$ cat src/rtl/dvp_stream_rx.sv
// DVP camera receiver: packs BYTES_PER_PIXEL beats per pixel and emits an AXI4-Stream
// video stream (tuser = start of frame, tlast = end of line) through a small output FIFO.
module dvp_stream_rx #(
  parameter int DIN_W           = 8,
  parameter int BYTES_PER_PIXEL = 2,
  parameter int FIFO_DEPTH      = 16,
  parameter int CNT_W           = 12
) (
  input  logic                             pclk,
  input  logic                             rst,
  input  logic [DIN_W-1:0]                 din,
  input  logic                             href,
  input  logic                             vsync,
  output logic [DIN_W*BYTES_PER_PIXEL-1:0] m_axis_tdata,
  output logic                             m_axis_tuser,
  output logic                             m_axis_tlast,
  output logic                             m_axis_tvalid,
  input  logic                             m_axis_tready,
  output logic [CNT_W-1:0]                 line_width,
  output logic [CNT_W-1:0]                 frame_height,
  output logic                             overflow,
  output logic                             line_err,
  input  logic                             err_clr
);

  localparam int PIX_W = DIN_W * BYTES_PER_PIXEL;
  localparam int ENT_W = PIX_W + 2;
  localparam int AW    = $clog2(FIFO_DEPTH);
  localparam logic [1:0]  LAST_BYTE = 2'(BYTES_PER_PIXEL - 1);
  localparam logic [AW:0] FULL_OCC  = (AW+1)'(FIFO_DEPTH);

  typedef enum logic [1:0] {
    SYNC   = 2'd0,
    BLANK  = 2'd1,
    ACTIVE = 2'd2,
    DROP   = 2'd3
  } state_t;

  function automatic logic [CNT_W-1:0] sat_inc(input logic [CNT_W-1:0] v);
    logic [CNT_W-1:0] r;
    if (&v) r = v;
    else    r = v + CNT_W'(1);
    return r;
  endfunction

  state_t           state_q;
  logic             href_q, vsync_q;
  logic [1:0]       byte_cnt_q;
  logic [PIX_W-1:0] asm_q, stage_q;
  logic             stage_valid_q, sof_pending_q;
  logic [CNT_W-1:0] pix_cnt_q, line_cnt_q, line_width_q, frame_height_q;
  logic             overflow_q, line_err_q;

  logic [ENT_W-1:0] mem_q [FIFO_DEPTH];
  logic [AW-1:0]    wr_ptr_q, rd_ptr_q;
  logic [AW:0]      mem_cnt_q, mem_cnt_d;
  logic [ENT_W-1:0] out_q;
  logic             out_valid_q;

  logic             vsync_rise_s, href_fall_s, beat_s, pix_done_s, line_end_s;
  logic             push_req_s, push_s, ovf_s, pop_s, load_s, full_s;
  logic [PIX_W-1:0] asm_next_s;
  logic [ENT_W-1:0] push_ent_s;

  // Event decode; occupancy counts the output register so capacity is exactly FIFO_DEPTH
  always_comb begin
    vsync_rise_s = vsync & ~vsync_q;
    href_fall_s  = href_q & ~href;
    beat_s       = (state_q == ACTIVE) & href & ~vsync_rise_s;
    pix_done_s   = beat_s & (byte_cnt_q == LAST_BYTE);
    line_end_s   = (state_q == ACTIVE) & href_fall_s & ~vsync_rise_s;
    asm_next_s   = (asm_q << DIN_W) | PIX_W'(din);
    push_req_s   = stage_valid_q & (pix_done_s | line_end_s);
    push_ent_s   = {sof_pending_q, line_end_s, stage_q};
    pop_s        = out_valid_q & m_axis_tready;
    full_s       = (mem_cnt_q + {{AW{1'b0}}, out_valid_q}) == FULL_OCC;
    ovf_s        = push_req_s & full_s & ~pop_s;
    push_s       = push_req_s & ~ovf_s;
    load_s       = (mem_cnt_q != '0) & (~out_valid_q | pop_s);
    mem_cnt_d    = mem_cnt_q + {{AW{1'b0}}, push_s} - {{AW{1'b0}}, load_s};
  end

  // Frame/line sequencing, beat packing and the one-pixel stage that decides tlast
  always_ff @(posedge pclk or posedge rst) begin
    if (rst) begin
      state_q        <= SYNC;
      href_q         <= 1'b0;
      vsync_q        <= 1'b1;
      byte_cnt_q     <= 2'd0;
      asm_q          <= '0;
      stage_q        <= '0;
      stage_valid_q  <= 1'b0;
      sof_pending_q  <= 1'b0;
      pix_cnt_q      <= '0;
      line_cnt_q     <= '0;
      line_width_q   <= '0;
      frame_height_q <= '0;
    end else begin
      href_q  <= href;
      vsync_q <= vsync;
      case (state_q)
        SYNC: begin
          if (vsync_rise_s) state_q <= BLANK;
        end
        BLANK: begin
          if (!vsync) begin
            state_q       <= ACTIVE;
            sof_pending_q <= 1'b1;
            line_cnt_q    <= '0;
            pix_cnt_q     <= '0;
            byte_cnt_q    <= 2'd0;
            stage_valid_q <= 1'b0;
          end
        end
        ACTIVE: begin
          if (vsync_rise_s) begin
            state_q        <= BLANK;
            frame_height_q <= line_cnt_q;
            stage_valid_q  <= 1'b0;
            byte_cnt_q     <= 2'd0;
          end else if (ovf_s) begin
            state_q       <= DROP;
            stage_valid_q <= 1'b0;
            byte_cnt_q    <= 2'd0;
          end else begin
            if (push_s) sof_pending_q <= 1'b0;
            if (pix_done_s) begin
              byte_cnt_q    <= 2'd0;
              asm_q         <= asm_next_s;
              stage_q       <= asm_next_s;
              stage_valid_q <= 1'b1;
              pix_cnt_q     <= sat_inc(pix_cnt_q);
            end else if (beat_s) begin
              byte_cnt_q <= byte_cnt_q + 2'd1;
              asm_q      <= asm_next_s;
            end else if (line_end_s) begin
              // Partial trailing bytes are simply forgotten; the line still closes
              byte_cnt_q    <= 2'd0;
              pix_cnt_q     <= '0;
              stage_valid_q <= 1'b0;
              if (stage_valid_q) begin
                line_width_q <= pix_cnt_q;
                line_cnt_q   <= sat_inc(line_cnt_q);
              end
            end
          end
        end
        DROP: begin
          if (vsync_rise_s) state_q <= BLANK;
        end
        default: state_q <= SYNC;
      endcase
    end
  end

  // Sticky error flags; a new event wins over a simultaneous clear
  always_ff @(posedge pclk or posedge rst) begin
    if (rst) begin
      overflow_q <= 1'b0;
      line_err_q <= 1'b0;
    end else begin
      if (ovf_s)        overflow_q <= 1'b1;
      else if (err_clr) overflow_q <= 1'b0;
      if (line_end_s && (byte_cnt_q != 2'd0)) line_err_q <= 1'b1;
      else if (err_clr)                       line_err_q <= 1'b0;
    end
  end

  // FIFO pointers and registered output stage
  always_ff @(posedge pclk or posedge rst) begin
    if (rst) begin
      wr_ptr_q    <= '0;
      rd_ptr_q    <= '0;
      mem_cnt_q   <= '0;
      out_q       <= '0;
      out_valid_q <= 1'b0;
    end else begin
      mem_cnt_q <= mem_cnt_d;
      if (push_s) wr_ptr_q <= wr_ptr_q + AW'(1);
      if (load_s) begin
        out_q       <= mem_q[rd_ptr_q];
        out_valid_q <= 1'b1;
        rd_ptr_q    <= rd_ptr_q + AW'(1);
      end else if (pop_s) begin
        out_valid_q <= 1'b0;
      end
    end
  end

  // FIFO storage
  always_ff @(posedge pclk) begin
    if (push_s) mem_q[wr_ptr_q] <= push_ent_s;
  end

  assign m_axis_tvalid = out_valid_q;
  assign m_axis_tuser  = out_q[ENT_W-1];
  assign m_axis_tlast  = out_q[ENT_W-2];
  assign m_axis_tdata  = out_q[PIX_W-1:0];
  assign line_width    = line_width_q;
  assign frame_height  = frame_height_q;
  assign overflow      = overflow_q;
  assign line_err      = line_err_q;

endmodule

$ cat config.mk
export PLATFORM = ihp-sg13g2
export DESIGN_NAME = dvp_stream_rx
export DESIGN_NICKNAME = d
export VERILOG_FILES = /design/src/rtl/dvp_stream_rx.sv
export SDC_FILE = /design/constraint.sdc
export NUM_CORES = 1
export LEC_CHECK = 0
export ABC_AREA = 1
export BUFFER_PORTS_ARGS = -buffer_cell sg13g2_buf_2
export CORE_ASPECT_RATIO = 1.1
export CORE_MARGIN = 25
export CORE_UTILIZATION = 30
export DETAILED_ROUTE_END_ITERATION = 10
export PLACE_DENSITY = 0.55
export SYNTH_ARGS = -nofsm -noshare
export SYNTH_HDL_FRONTEND = slang
export SYNTH_SLANG_ARGS = --single-unit
$ cat constraint.sdc
create_clock -name pclk -period 2.7 [get_ports pclk]
set_input_delay 0.54 -clock pclk [delete_from_list [all_inputs] [get_ports pclk]]
set_output_delay 0.54 -clock pclk [all_outputs]
set_load 0.005 [all_outputs]
==> results of run 1 <==
-- registers in the layout (all words and copies together) (netlist names), 4 cells and up --
name          cells
wr_ptr_q          4
pix_cnt_q        12
line_width       12
frame_height     12
out_q            18
stage_q          16
mem_cnt_q         5
mem_q           288
line_cnt_q       12
rd_ptr_q          4
asm_q             8
-- cell families after synthesis --
kind of cell / after synthesis
AND/OR/NAND/NOR: 825
XOR/XNOR: 10
flip-flops: 402
other: 1
AO/OA/AOI/OAI: 516
buffers and inverters: 249
multiplexers: 8
-- through the flow --
step / cells / hold slack [ps]
2_1_floorplan: 2298 / 265
5_1_grt: 2512 / 292
4_1_cts: 2512 / 287
3_5_place_dp: 2446 / 279
6_report: 2512 / 285
3_3_place_gp: 2446 / 275
-- cells in the final DEF (no fill, tap or decap), types with 25 or more instances in the layout --
master    Yosys  layout
dfrbpq_1    402     402
nand2_1     394     394
o21ai_1     335     335
tiehi         1     288
buf_1        81     218
nand3_1     163     163
nand2b_1    112     112
nor2_1      104     104
a21oi_1     102     102
inv_1        90      89
buf_2        32      78
buf_16        0      66
a22oi_1      25      25
-- power by group --
group	total (mW)	switching [mW]	internal, mW
Combinational	3.94	2.75	1.19
Sequential	9.51	0.328	9.19
Clock	5.37	1.82	3.55
-- worst paths after layout --
path / depth (start not counted) / from / slack [ps] / end
min in group asynchronous: 2 / rst / 520 / frame_height[11]$_DFFE_PP0P_
worst max register to register: 12 / state_q[1]$_DFFE_PP0P_ / 520 / mem_q[3][9]$_DFFE_PP_
max in group asynchronous: 4 / rst / 1480 / out_q[7]$_DFFE_PP0P_
worst min register to register: 2 / mem_q[1][15]$_DFFE_PP_ / 280 / mem_q[1][15]$_DFFE_PP_
worst max-delay path: 12 / vsync / 510 / mem_q[3][9]$_DFFE_PP_
worst min-delay path: 2 / mem_q[1][15]$_DFFE_PP_ / 280 / mem_q[1][15]$_DFFE_PP_
-- area by class of cell --
type,count,area share [%]
Sequential cell,402,49.6
Multi-Input combinational cell,1359,30.1
Clock buffer,66,7.54
Timing Repair Buffer,305,6.17
Tie cell,288,5.27
Inverter,92,1.28
-- routing by layer --
| metal | track usage [%] | up-vias | part of all wire, % |
|---|---|---|---|
| Metal3 | 10.3 | 176 | 45 |
| Metal4 | 0.0541 | 0 | 1.8 |
| Metal5 | 0 | - | 0 |
| Metal1 | - | 7764 | - |
| Metal2 | 15.3 | 6794 | 53 |
-- worst max-delay path: stages --
cell and delay (ps):
buf_2 60, nand2_1 90, nand2_2 90, nor2_2 100, nand2_2 90, nand2_2 50
nand3_1 250, nor2_2 240, nand3_1 380, buf_4 200, buf_1 130, o21ai_1 120
==> results.md, run 1 <==
- Status: finished clean
- Area occupied by registers: 19700 um2
- Vias: 14734
- Total leakage power: 4650 nW
- Synth top area share: 58.3%
- Antenna Diode Count: 0
- Metal3 wire length: 32.3 mm
- TNS Setup: 0 ps
- Post-layout net count: 2522
- Largest net degree at the start of global routing: 9
- DRC viols: 0
- Initial Util: 30.4%
- Final wirelength: 72.1 mm
- Final worst clock skew: 6.65 ps
- Final Cell Area: 39700 um2
- Power per Cell Area: 474 nW/um2
- GRT Resource Usage Total: 6.28%
- Fin crit share: 81.2%
- Post-synthesis compound-gate area fraction: 14.8%
- Vias in the first global route: 15125
- Critical path class: in2reg
- Pre-CTS setup slack: 196 ps
- Post-synthesis sequential area ratio: 58.3%
- Final Max Tran Viols: 0
- Placed Area: 36700 um2
- Max Fclk: 0.456 GHz
- Largest family of logic cells by synthesized area: simple AND/OR/NAND/NOR gates
- DRT Pass-1 Iters: 5
- RD Place Congestion: 0.480
- Synth cell count leaders: dfrbpq_1, nand2_1, o21ai_1
- HPWL reported at the end of detailed placement: 54.6 mm
- Worst Setup End Kind: flip-flop
- Max Cap Viol: 0
- Final core occ: 35.7%
- Final antenna-violating net count: 0
- CTS clk-pin slew, worst paths: 30 ps
- Htree depth: 3
- IO buf count: 58
- Clock sinks: 402
- Site Rows: 92
- TritonCTS clock tree: built
- Full die area: 149000 um2
- Ys Warns: 1
- #FFs+latches synth: 402
- Drt via density: 5.87
- I/O pin cnt: 59
- Max Root-Sink Buffers: 3
- Post-Syn Area: 33800 um2
- Worst-Margin Slew: 375 ps
- PnR worst setup slack: 508 ps
- Die width: 370 um
- Critical Path RT: 2850 ps
- Post-synthesis xor/xnor area fraction: 0.430%
- Worst Setup Start Kind: input port
- Area share of and/or/nand/nor cells after synthesis: 19.7%
- Synth top area cells: dfrbpq_1, o21ai_1, nand2_1, nand3_1, nand2b_1
- Layout area overhead: 17.6%
- Endpoints failing setup: 0
- Synth Flop Type: dfrbpq_1
- Tmin final: 2190 ps
- Clock Tree Root: buf_16
- Share of layout cells above drive strength 1: 7.76%
- Largest area contributor in the synthesized netlist: dfrbpq_1
- Global-route wire length before repair: 109 mm
- CP arrival: 2340 ps
- Max-fanout violation count: 0
- Overall power: 18.8 mW
- Wire length on Metal4: 1.32 mm
- Routed WL per cell: 28.7 um
- Worst Hold Class: reg2reg
- RSZ-0062 raised after global routing: false
- Distinct cells, synth: 31
- Mean post-synth cell area: 16.8 um2
- CP max FO: 8
- CTS buffer count: 60
- Tap Cells: 0
- Antenna violations before repair: 0
- Grt ovf: 0
- Multi-input gate area: 11900 um2
- # hold bufs at CTS: 0
- Fillers: 7104
- Most frequent cell after synthesis: dfrbpq_1
- Die Span Y: 402 um
- Post-cts sizing count: 0
- # Post-CTS Setup Buffers: 0
- Worst skew pair latency: 290 ps
- Max rail drop VDD: 10.8 mV
- DRT iter0 DRCs: 706
- Std-Cell Core Area: 111000 um2
- Wl on Metal2: 38.5 mm
- Post-Synthesis Cells: 2011
- Slew HR: 85.0%
- Hold Violations, Final: 0
- Mux contribution to synthesized area: 0.430%
No activity file was read; power rests on OpenSTA's default activity.
==> inputs of run 2 (changes only) <==
- clock period: 2.7 -> 1.85 ns (I/O delays scaled with it)
==> run 2 against run 1 <==
Design area grew 1.6%. Largest cell class unchanged. Critical path depth stayed put. Worst hold slack worse by 97 ps. Register-to-register slack lost 380 ps. Setup slack worse by 370 ps. Non-clock buffer count is 38 higher. Sequential share of layout area shrank 0.77 points. Die area stayed put. Critical endpoint is now mem_cnt_q[3]$_DFF_PP0_. Combinational power rose by 50%. First-iteration DRC count grew 2.1%. Sequential cell count stayed put.
==> results.md, run 2 (same netlist as run 1, synthesis figures left out) <==
- Status: finished clean
- Final core occ: 36.3%
- Max Cap Viol: 0
- Min Hold Slack: 187 ps
- Power per Cell Area: 685 nW/um2
- Antenna Diode Count: 0
- Global-route wire length before repair: 110 mm
- R2R Setup Slk: 140 ps
- Layout area overhead: 19.4%
- Worst-Margin Slew: 323 ps
- Pre-CTS setup slack: -0.336 ps
- Vias in the first global route: 15493
- Most common cell after layout, fill and taps aside: dfrbpq_1
- Fin crit share: 92.7%
- DRT Pass-1 Iters: 5
- Vias: 14945
- IO buf count: 58
- Multi-input gate area: 11900 um2
- Worst Setup Start Kind: flip-flop
- Htree depth: 3
- Site Rows: 92
- Final Cell Area: 40300 um2
- Largest regs: mem_q: 288 flops, out_q: 18 flops, stage_q: 16 flops
- Max rail drop VDD: 35.4 mV
- DRT iter0 DRCs: 721
- CTS clk-pin slew, worst paths: 20 ps
- Full die area: 149000 um2
- Cell Count, Final, Fillers Out: 2550
- Slew HR: 87.1%
- Top cell family by delay on the critical path: simple AND/OR/NAND/NOR gates
- CTS buffer count: 60
- Final antenna-violating net count: 0
- Cell mode on critical path: nand2_1
- Placed Area: 37300 um2
- Fillers: 7066
- Die width: 370 um
- RD Place Congestion: 0.479
- Worst Path Buf+Inv: 2
- Placed cell count: 2478
- DRC viols: 0
- Final wirelength: 72.2 mm
- Max-fanout violation count: 0
- Critical path class: reg2reg
- CP cell instances: nand3_1 > nor3_1 > nor2_1 > nand3_1 > buf_2 > buf_1 > nand2_1 > a21oi_1 > nand3_1 > nand2_1 > nand2_1 > nand2_1
- Max Fclk: 0.583 GHz
- Tmin final: 1710 ps
- Grt ovf: 0
- Std-Cell Core Area: 111000 um2
- GRT Resource Usage Total: 6.34%
- Worst Setup End Kind: flip-flop
- CP arrival: 1890 ps
- Max reg flops: 288
- Largest net degree at the start of global routing: 9
- CP max FO: 6
- Final worst clock skew: 7.09 ps
- Biggest register: mem_q
- Initial Util: 30.4%
- Total leakage power: 4620 nW
- Max Root-Sink Buffers: 3
- Critical Path RT: 2020 ps
- Hold Violations, Final: 0
- Worst Hold Class: in2reg
- HPWL reported at the end of detailed placement: 54.8 mm
- Endpoints failing setup: 0
- Post-layout net count: 2560
- Antenna violations before repair: 0
- Share of layout cells above drive strength 1: 10.6%
- PnR worst setup slack: 136 ps
- Worst skew pair latency: 290 ps
- TritonCTS clock tree: built
- # hold bufs at CTS: 0
- Tap Cells: 0
- Drt via density: 5.86
- Area occupied by registers: 19700 um2
- Clock sinks: 402
- I/O pin cnt: 59
- Die Span Y: 402 um
- Critical path's slowest cell: dfrbpq_1
- Routed WL per cell: 28.3 um
- Slowest stage delay, CP: 240 ps
- Clock Tree Root: buf_16
- Final Max Tran Viols: 0
- Commonest cells after routing, fill and taps aside: dfrbpq_1, nand2_1, o21ai_1
-- run 2: changes by cell type in the layout (fill, tap and decap cells not counted) --
cell / delta
buf_4: +18
buf_2: +49
buf_1: -37
buf_8: +8
-- run 2: cell type report --
cell class	instances	area share, %
multi-input cells	1359	29.6
repair buffers	343	7.63
inverters	92	1.26
tie cells	288	5.19
clock buffers	66	7.43
flip-flops and latches	402	48.9
-- run 2: final timing paths --
path	from	depth (start not counted)	endpoint
max	mem_cnt_q[1]$_DFF_PP0_	12	mem_cnt_q[3]$_DFF_PP0_
min	href	1	href_q$_DFF_PP0_
max reg2reg	mem_cnt_q[1]$_DFF_PP0_	12	mem_cnt_q[3]$_DFF_PP0_
min reg2reg	mem_q[1][1]$_DFFE_PP_	2	mem_q[1][1]$_DFFE_PP_
max in group asynchronous	rst	4	frame_height[9]$_DFFE_PP0P_
min in group asynchronous	rst	2	vsync_q$_DFF_PP1_
-- run 2: through the flow --
step	total power, mW	TNS (ps)
6_report	27.6	0
5_1_grt	28.9	-1.03
4_1_cts	27.8	0
3_5_place_dp	19.9	-0.336
3_3_place_gp	19.8	0
2_1_floorplan	17.4	0
-- run 2: power by group --
part,switching [mW],internal [mW]
sequential,0.457,13.4
combinational,3.99,1.91
clock,2.65,5.18
total,7.09,20.5
-- run 2: routing by layer --
metal   vias up  wire length, um  global-route usage [%]  part of all wire [%]
Metal2     6890            38400                    15.6                    53
Metal1     7836                -                       -                     -
Metal4        3             1490                  0.0513                   2.1
Metal5        -               22                       0                 0.030
Metal3      216            32300                    10.2                    45
-- run 2: worst reg2reg max path, stage by stage (launching register included) --
cell and delay (ps):
dfrbpq_1 240, nand3_1 160, nor3_1 140, nor2_1 120, nand3_1 60, buf_2 120, buf_1 150, nand2_1 160
a21oi_1 170, nand3_1 140, nand2_1 60, nand2_1 50, nand2_1 30
-- run 2: repair_timing --
action / CTS / global route
endpoints found under the setup margin: 0 / 128
setup buffers: 0 / 6
resized for setup: 0 / 1
==> inputs of run 3 (changes only) <==
- CAP_MARGIN: not set -> 10
- CORE_ASPECT_RATIO: 1.1 -> 0.7
==> run 3 against run 2 <==
Final cell count increased by 0.16%. Critical path depth increased by 1. First-iteration DRC count decreased by 29%. Largest power group unchanged. Clock power increased by 0.8%. Critical endpoint is now mem_q[1][10]$_DFFE_PP_. Sequential power about the same.
==> results.md, run 3 (same netlist as run 1, synthesis figures left out) <==
- Status: finished clean
- CP arrival: 1850 ps
- Initial Util: 30.6%
- Slew HR: 87.5%
- Comb power frac: 21.3%
- Sw Ratio: 26.0%
- Final wirelength: 73.3 mm
- Multi-input gate area: 11900 um2
- Critical Path RT: 2000 ps
- Total leakage power: 4590 nW
- Most common cell after layout, fill and taps aside: dfrbpq_1
- DRC viols: 0
- Worst-Margin Slew: 314 ps
- DRT Pass-1 Iters: 4
- Worst Setup Start Kind: flip-flop
- Full die area: 149000 um2
- Worst reg2reg path endpoint: mem_q[1][10]$_DFFE_PP_
- P_int: 20.5 mW
- CP max FO: 8
- Clock power frac: 28.4%
- Worst Hold Path Cells: 1
- Final antenna-violating net count: 0
- Setup crit end: mem_q[1][10]$_DFFE_PP_
- Endpoints failing setup: 0
- Vias in the first global route: 15454
- Final worst clock skew: 9.17 ps
- Post-layout net count: 2563
- DRT iter0 DRCs: 514
- Clock Tree Root: buf_16
- Share of layout cells above drive strength 1: 10.8%
- Max Cap Viol: 0
- Worst flop-to-flop path startpoint: state_q[1]$_DFFE_PP0P_
- PnR worst setup slack: 158 ps
- Grt ovf: 0
- Worst skew pair latency: 290 ps
- Largest net degree at the start of global routing: 9
- Commonest cells after routing, fill and taps aside: dfrbpq_1, nand2_1, o21ai_1
- Min Hold Slack: 186 ps
- Max rail drop VDD: 20.2 mV
- Worst Setup End Kind: flip-flop
- # hold bufs at CTS: 0
- CTS clk-pin slew, worst paths: 30 ps
- Vias: 14788
- Global-route wire length before repair: 111 mm
- I/O pin cnt: 59
- Power per Cell Area: 687 nW/um2
- Max Root-Sink Buffers: 3
- Tap Cells: 0
- Max Fclk: 0.591 GHz
- Area occupied by registers: 19700 um2
- Largest regs: mem_q: 288 flops, out_q: 18 flops, stage_q: 16 flops
- Critical path class: reg2reg
- Std-Cell Core Area: 110000 um2
- TNS Setup: 0 ps
- RD Place Congestion: 0.467
- Critical Path Source: state_q[1]$_DFFE_PP0P_
- CTS buffer count: 60
- TritonCTS clock tree: built
- Max-fanout violation count: 0
- Hold Violations, Final: 0
- R2R Setup Slk: 160 ps
- Worst reg-to-reg path cell count: 13
- Fin crit share: 91.5%
- Max reg flops: 288
- RSZ-0062 raised after global routing: true
- Final Max Tran Viols: 0
- P_sw: 7.22 mW
- Die Span Y: 331 um
- GRT Resource Usage Total: 6.37%
- Biggest register: mem_q
- Pre-CTS setup slack: -27.0 ps
- IO buf count: 58
- Fillers: 7012
- Sequential share of power: 50.3%
- Drt via density: 5.79
- Antenna Diode Count: 0
- Clock sinks: 402
- HPWL reported at the end of detailed placement: 55.6 mm
- Htree depth: 3
- Antenna violations before repair: 0
- Routed WL per cell: 28.7 um
- Site Rows: 73
- Die width: 451 um
- Tmin final: 1690 ps
- Worst Hold Class: in2reg
- Overall power: 27.7 mW
- Layout area overhead: 19.6%
-- run 3: cell count changes in the layout (fill, tap and decap cells not counted), sizes merged --
cell,delta
buf,+3
inv,+1
-- run 3: power by group through the flow --
stage	Clock (mW)	Combinational [mW]	Sequential (mW)
2_1_floorplan	0	3.65	13.8
3_3_place_gp	0	5.85	14.1
3_5_place_dp	0	5.90	14.1
4_1_cts	7.98	5.93	14.0
5_1_grt	8.29	6.67	14.1
6_report	7.89	5.91	13.9
-- run 3: worst min path at each step --
stage                                        from                 endpoint  slack (ps)
after floorplan            mem_q[0][10]$_DFFE_PP_   mem_q[0][10]$_DFFE_PP_         270
after global placement      mem_q[0][4]$_DFFE_PP_    mem_q[0][4]$_DFFE_PP_         280
after detailed placement  mem_q[13][10]$_DFFE_PP_  mem_q[13][10]$_DFFE_PP_         280
after CTS                                    href         href_q$_DFF_PP0_         140
after global routing                         href         href_q$_DFF_PP0_         120
final                                        href         href_q$_DFF_PP0_         190
-- run 3: routing by layer --
metal   share of wire (%)  routed length [um]  track usage (%)
Metal2                 49               35600             13.8
Metal3                 50               36800             11.8
Metal4                1.2                 863          0.00567
Metal5             0.0095                   7                0
-- run 3: layout make-up --
cell class / instances / share of cell area, %
Tie cell: 288 / 5.18
Multi-Input combinational cell: 1359 / 29.6
Inverter: 92 / 1.26
Timing Repair Buffer: 346 / 7.77
Sequential cell: 402 / 48.8
Clock buffer: 66 / 7.41
Clock inverter: 1 / 0.0135
-- run 3: critical path, stage by stage, from the launching register on --
cell and delay [ps]:
dfrbpq_1 190, inv_2 40, nor2_2 120, nand2_2 100, nor2_2 90, nand2_2 70
nand2_2 40, nand3_1 110, buf_8 120, nor2_2 130, nand3_1 150, buf_4 150
buf_2 140, o21ai_1 110
-- run 3: stage by stage --
step                util [%]  cell area (um2)  std cells
floorplan                  -            35800       2298
global placement        33.8            37300       2481
detailed placement      33.8            37300       2481
CTS                     36.5            40300       2548
global route            36.6            40400       2554
finish                  36.6            40400       2554
-- run 3: timing repair --
action,CTS,global route
resized for setup,0,2
setup endpoints to repair,0,188
setup buffers,0,6
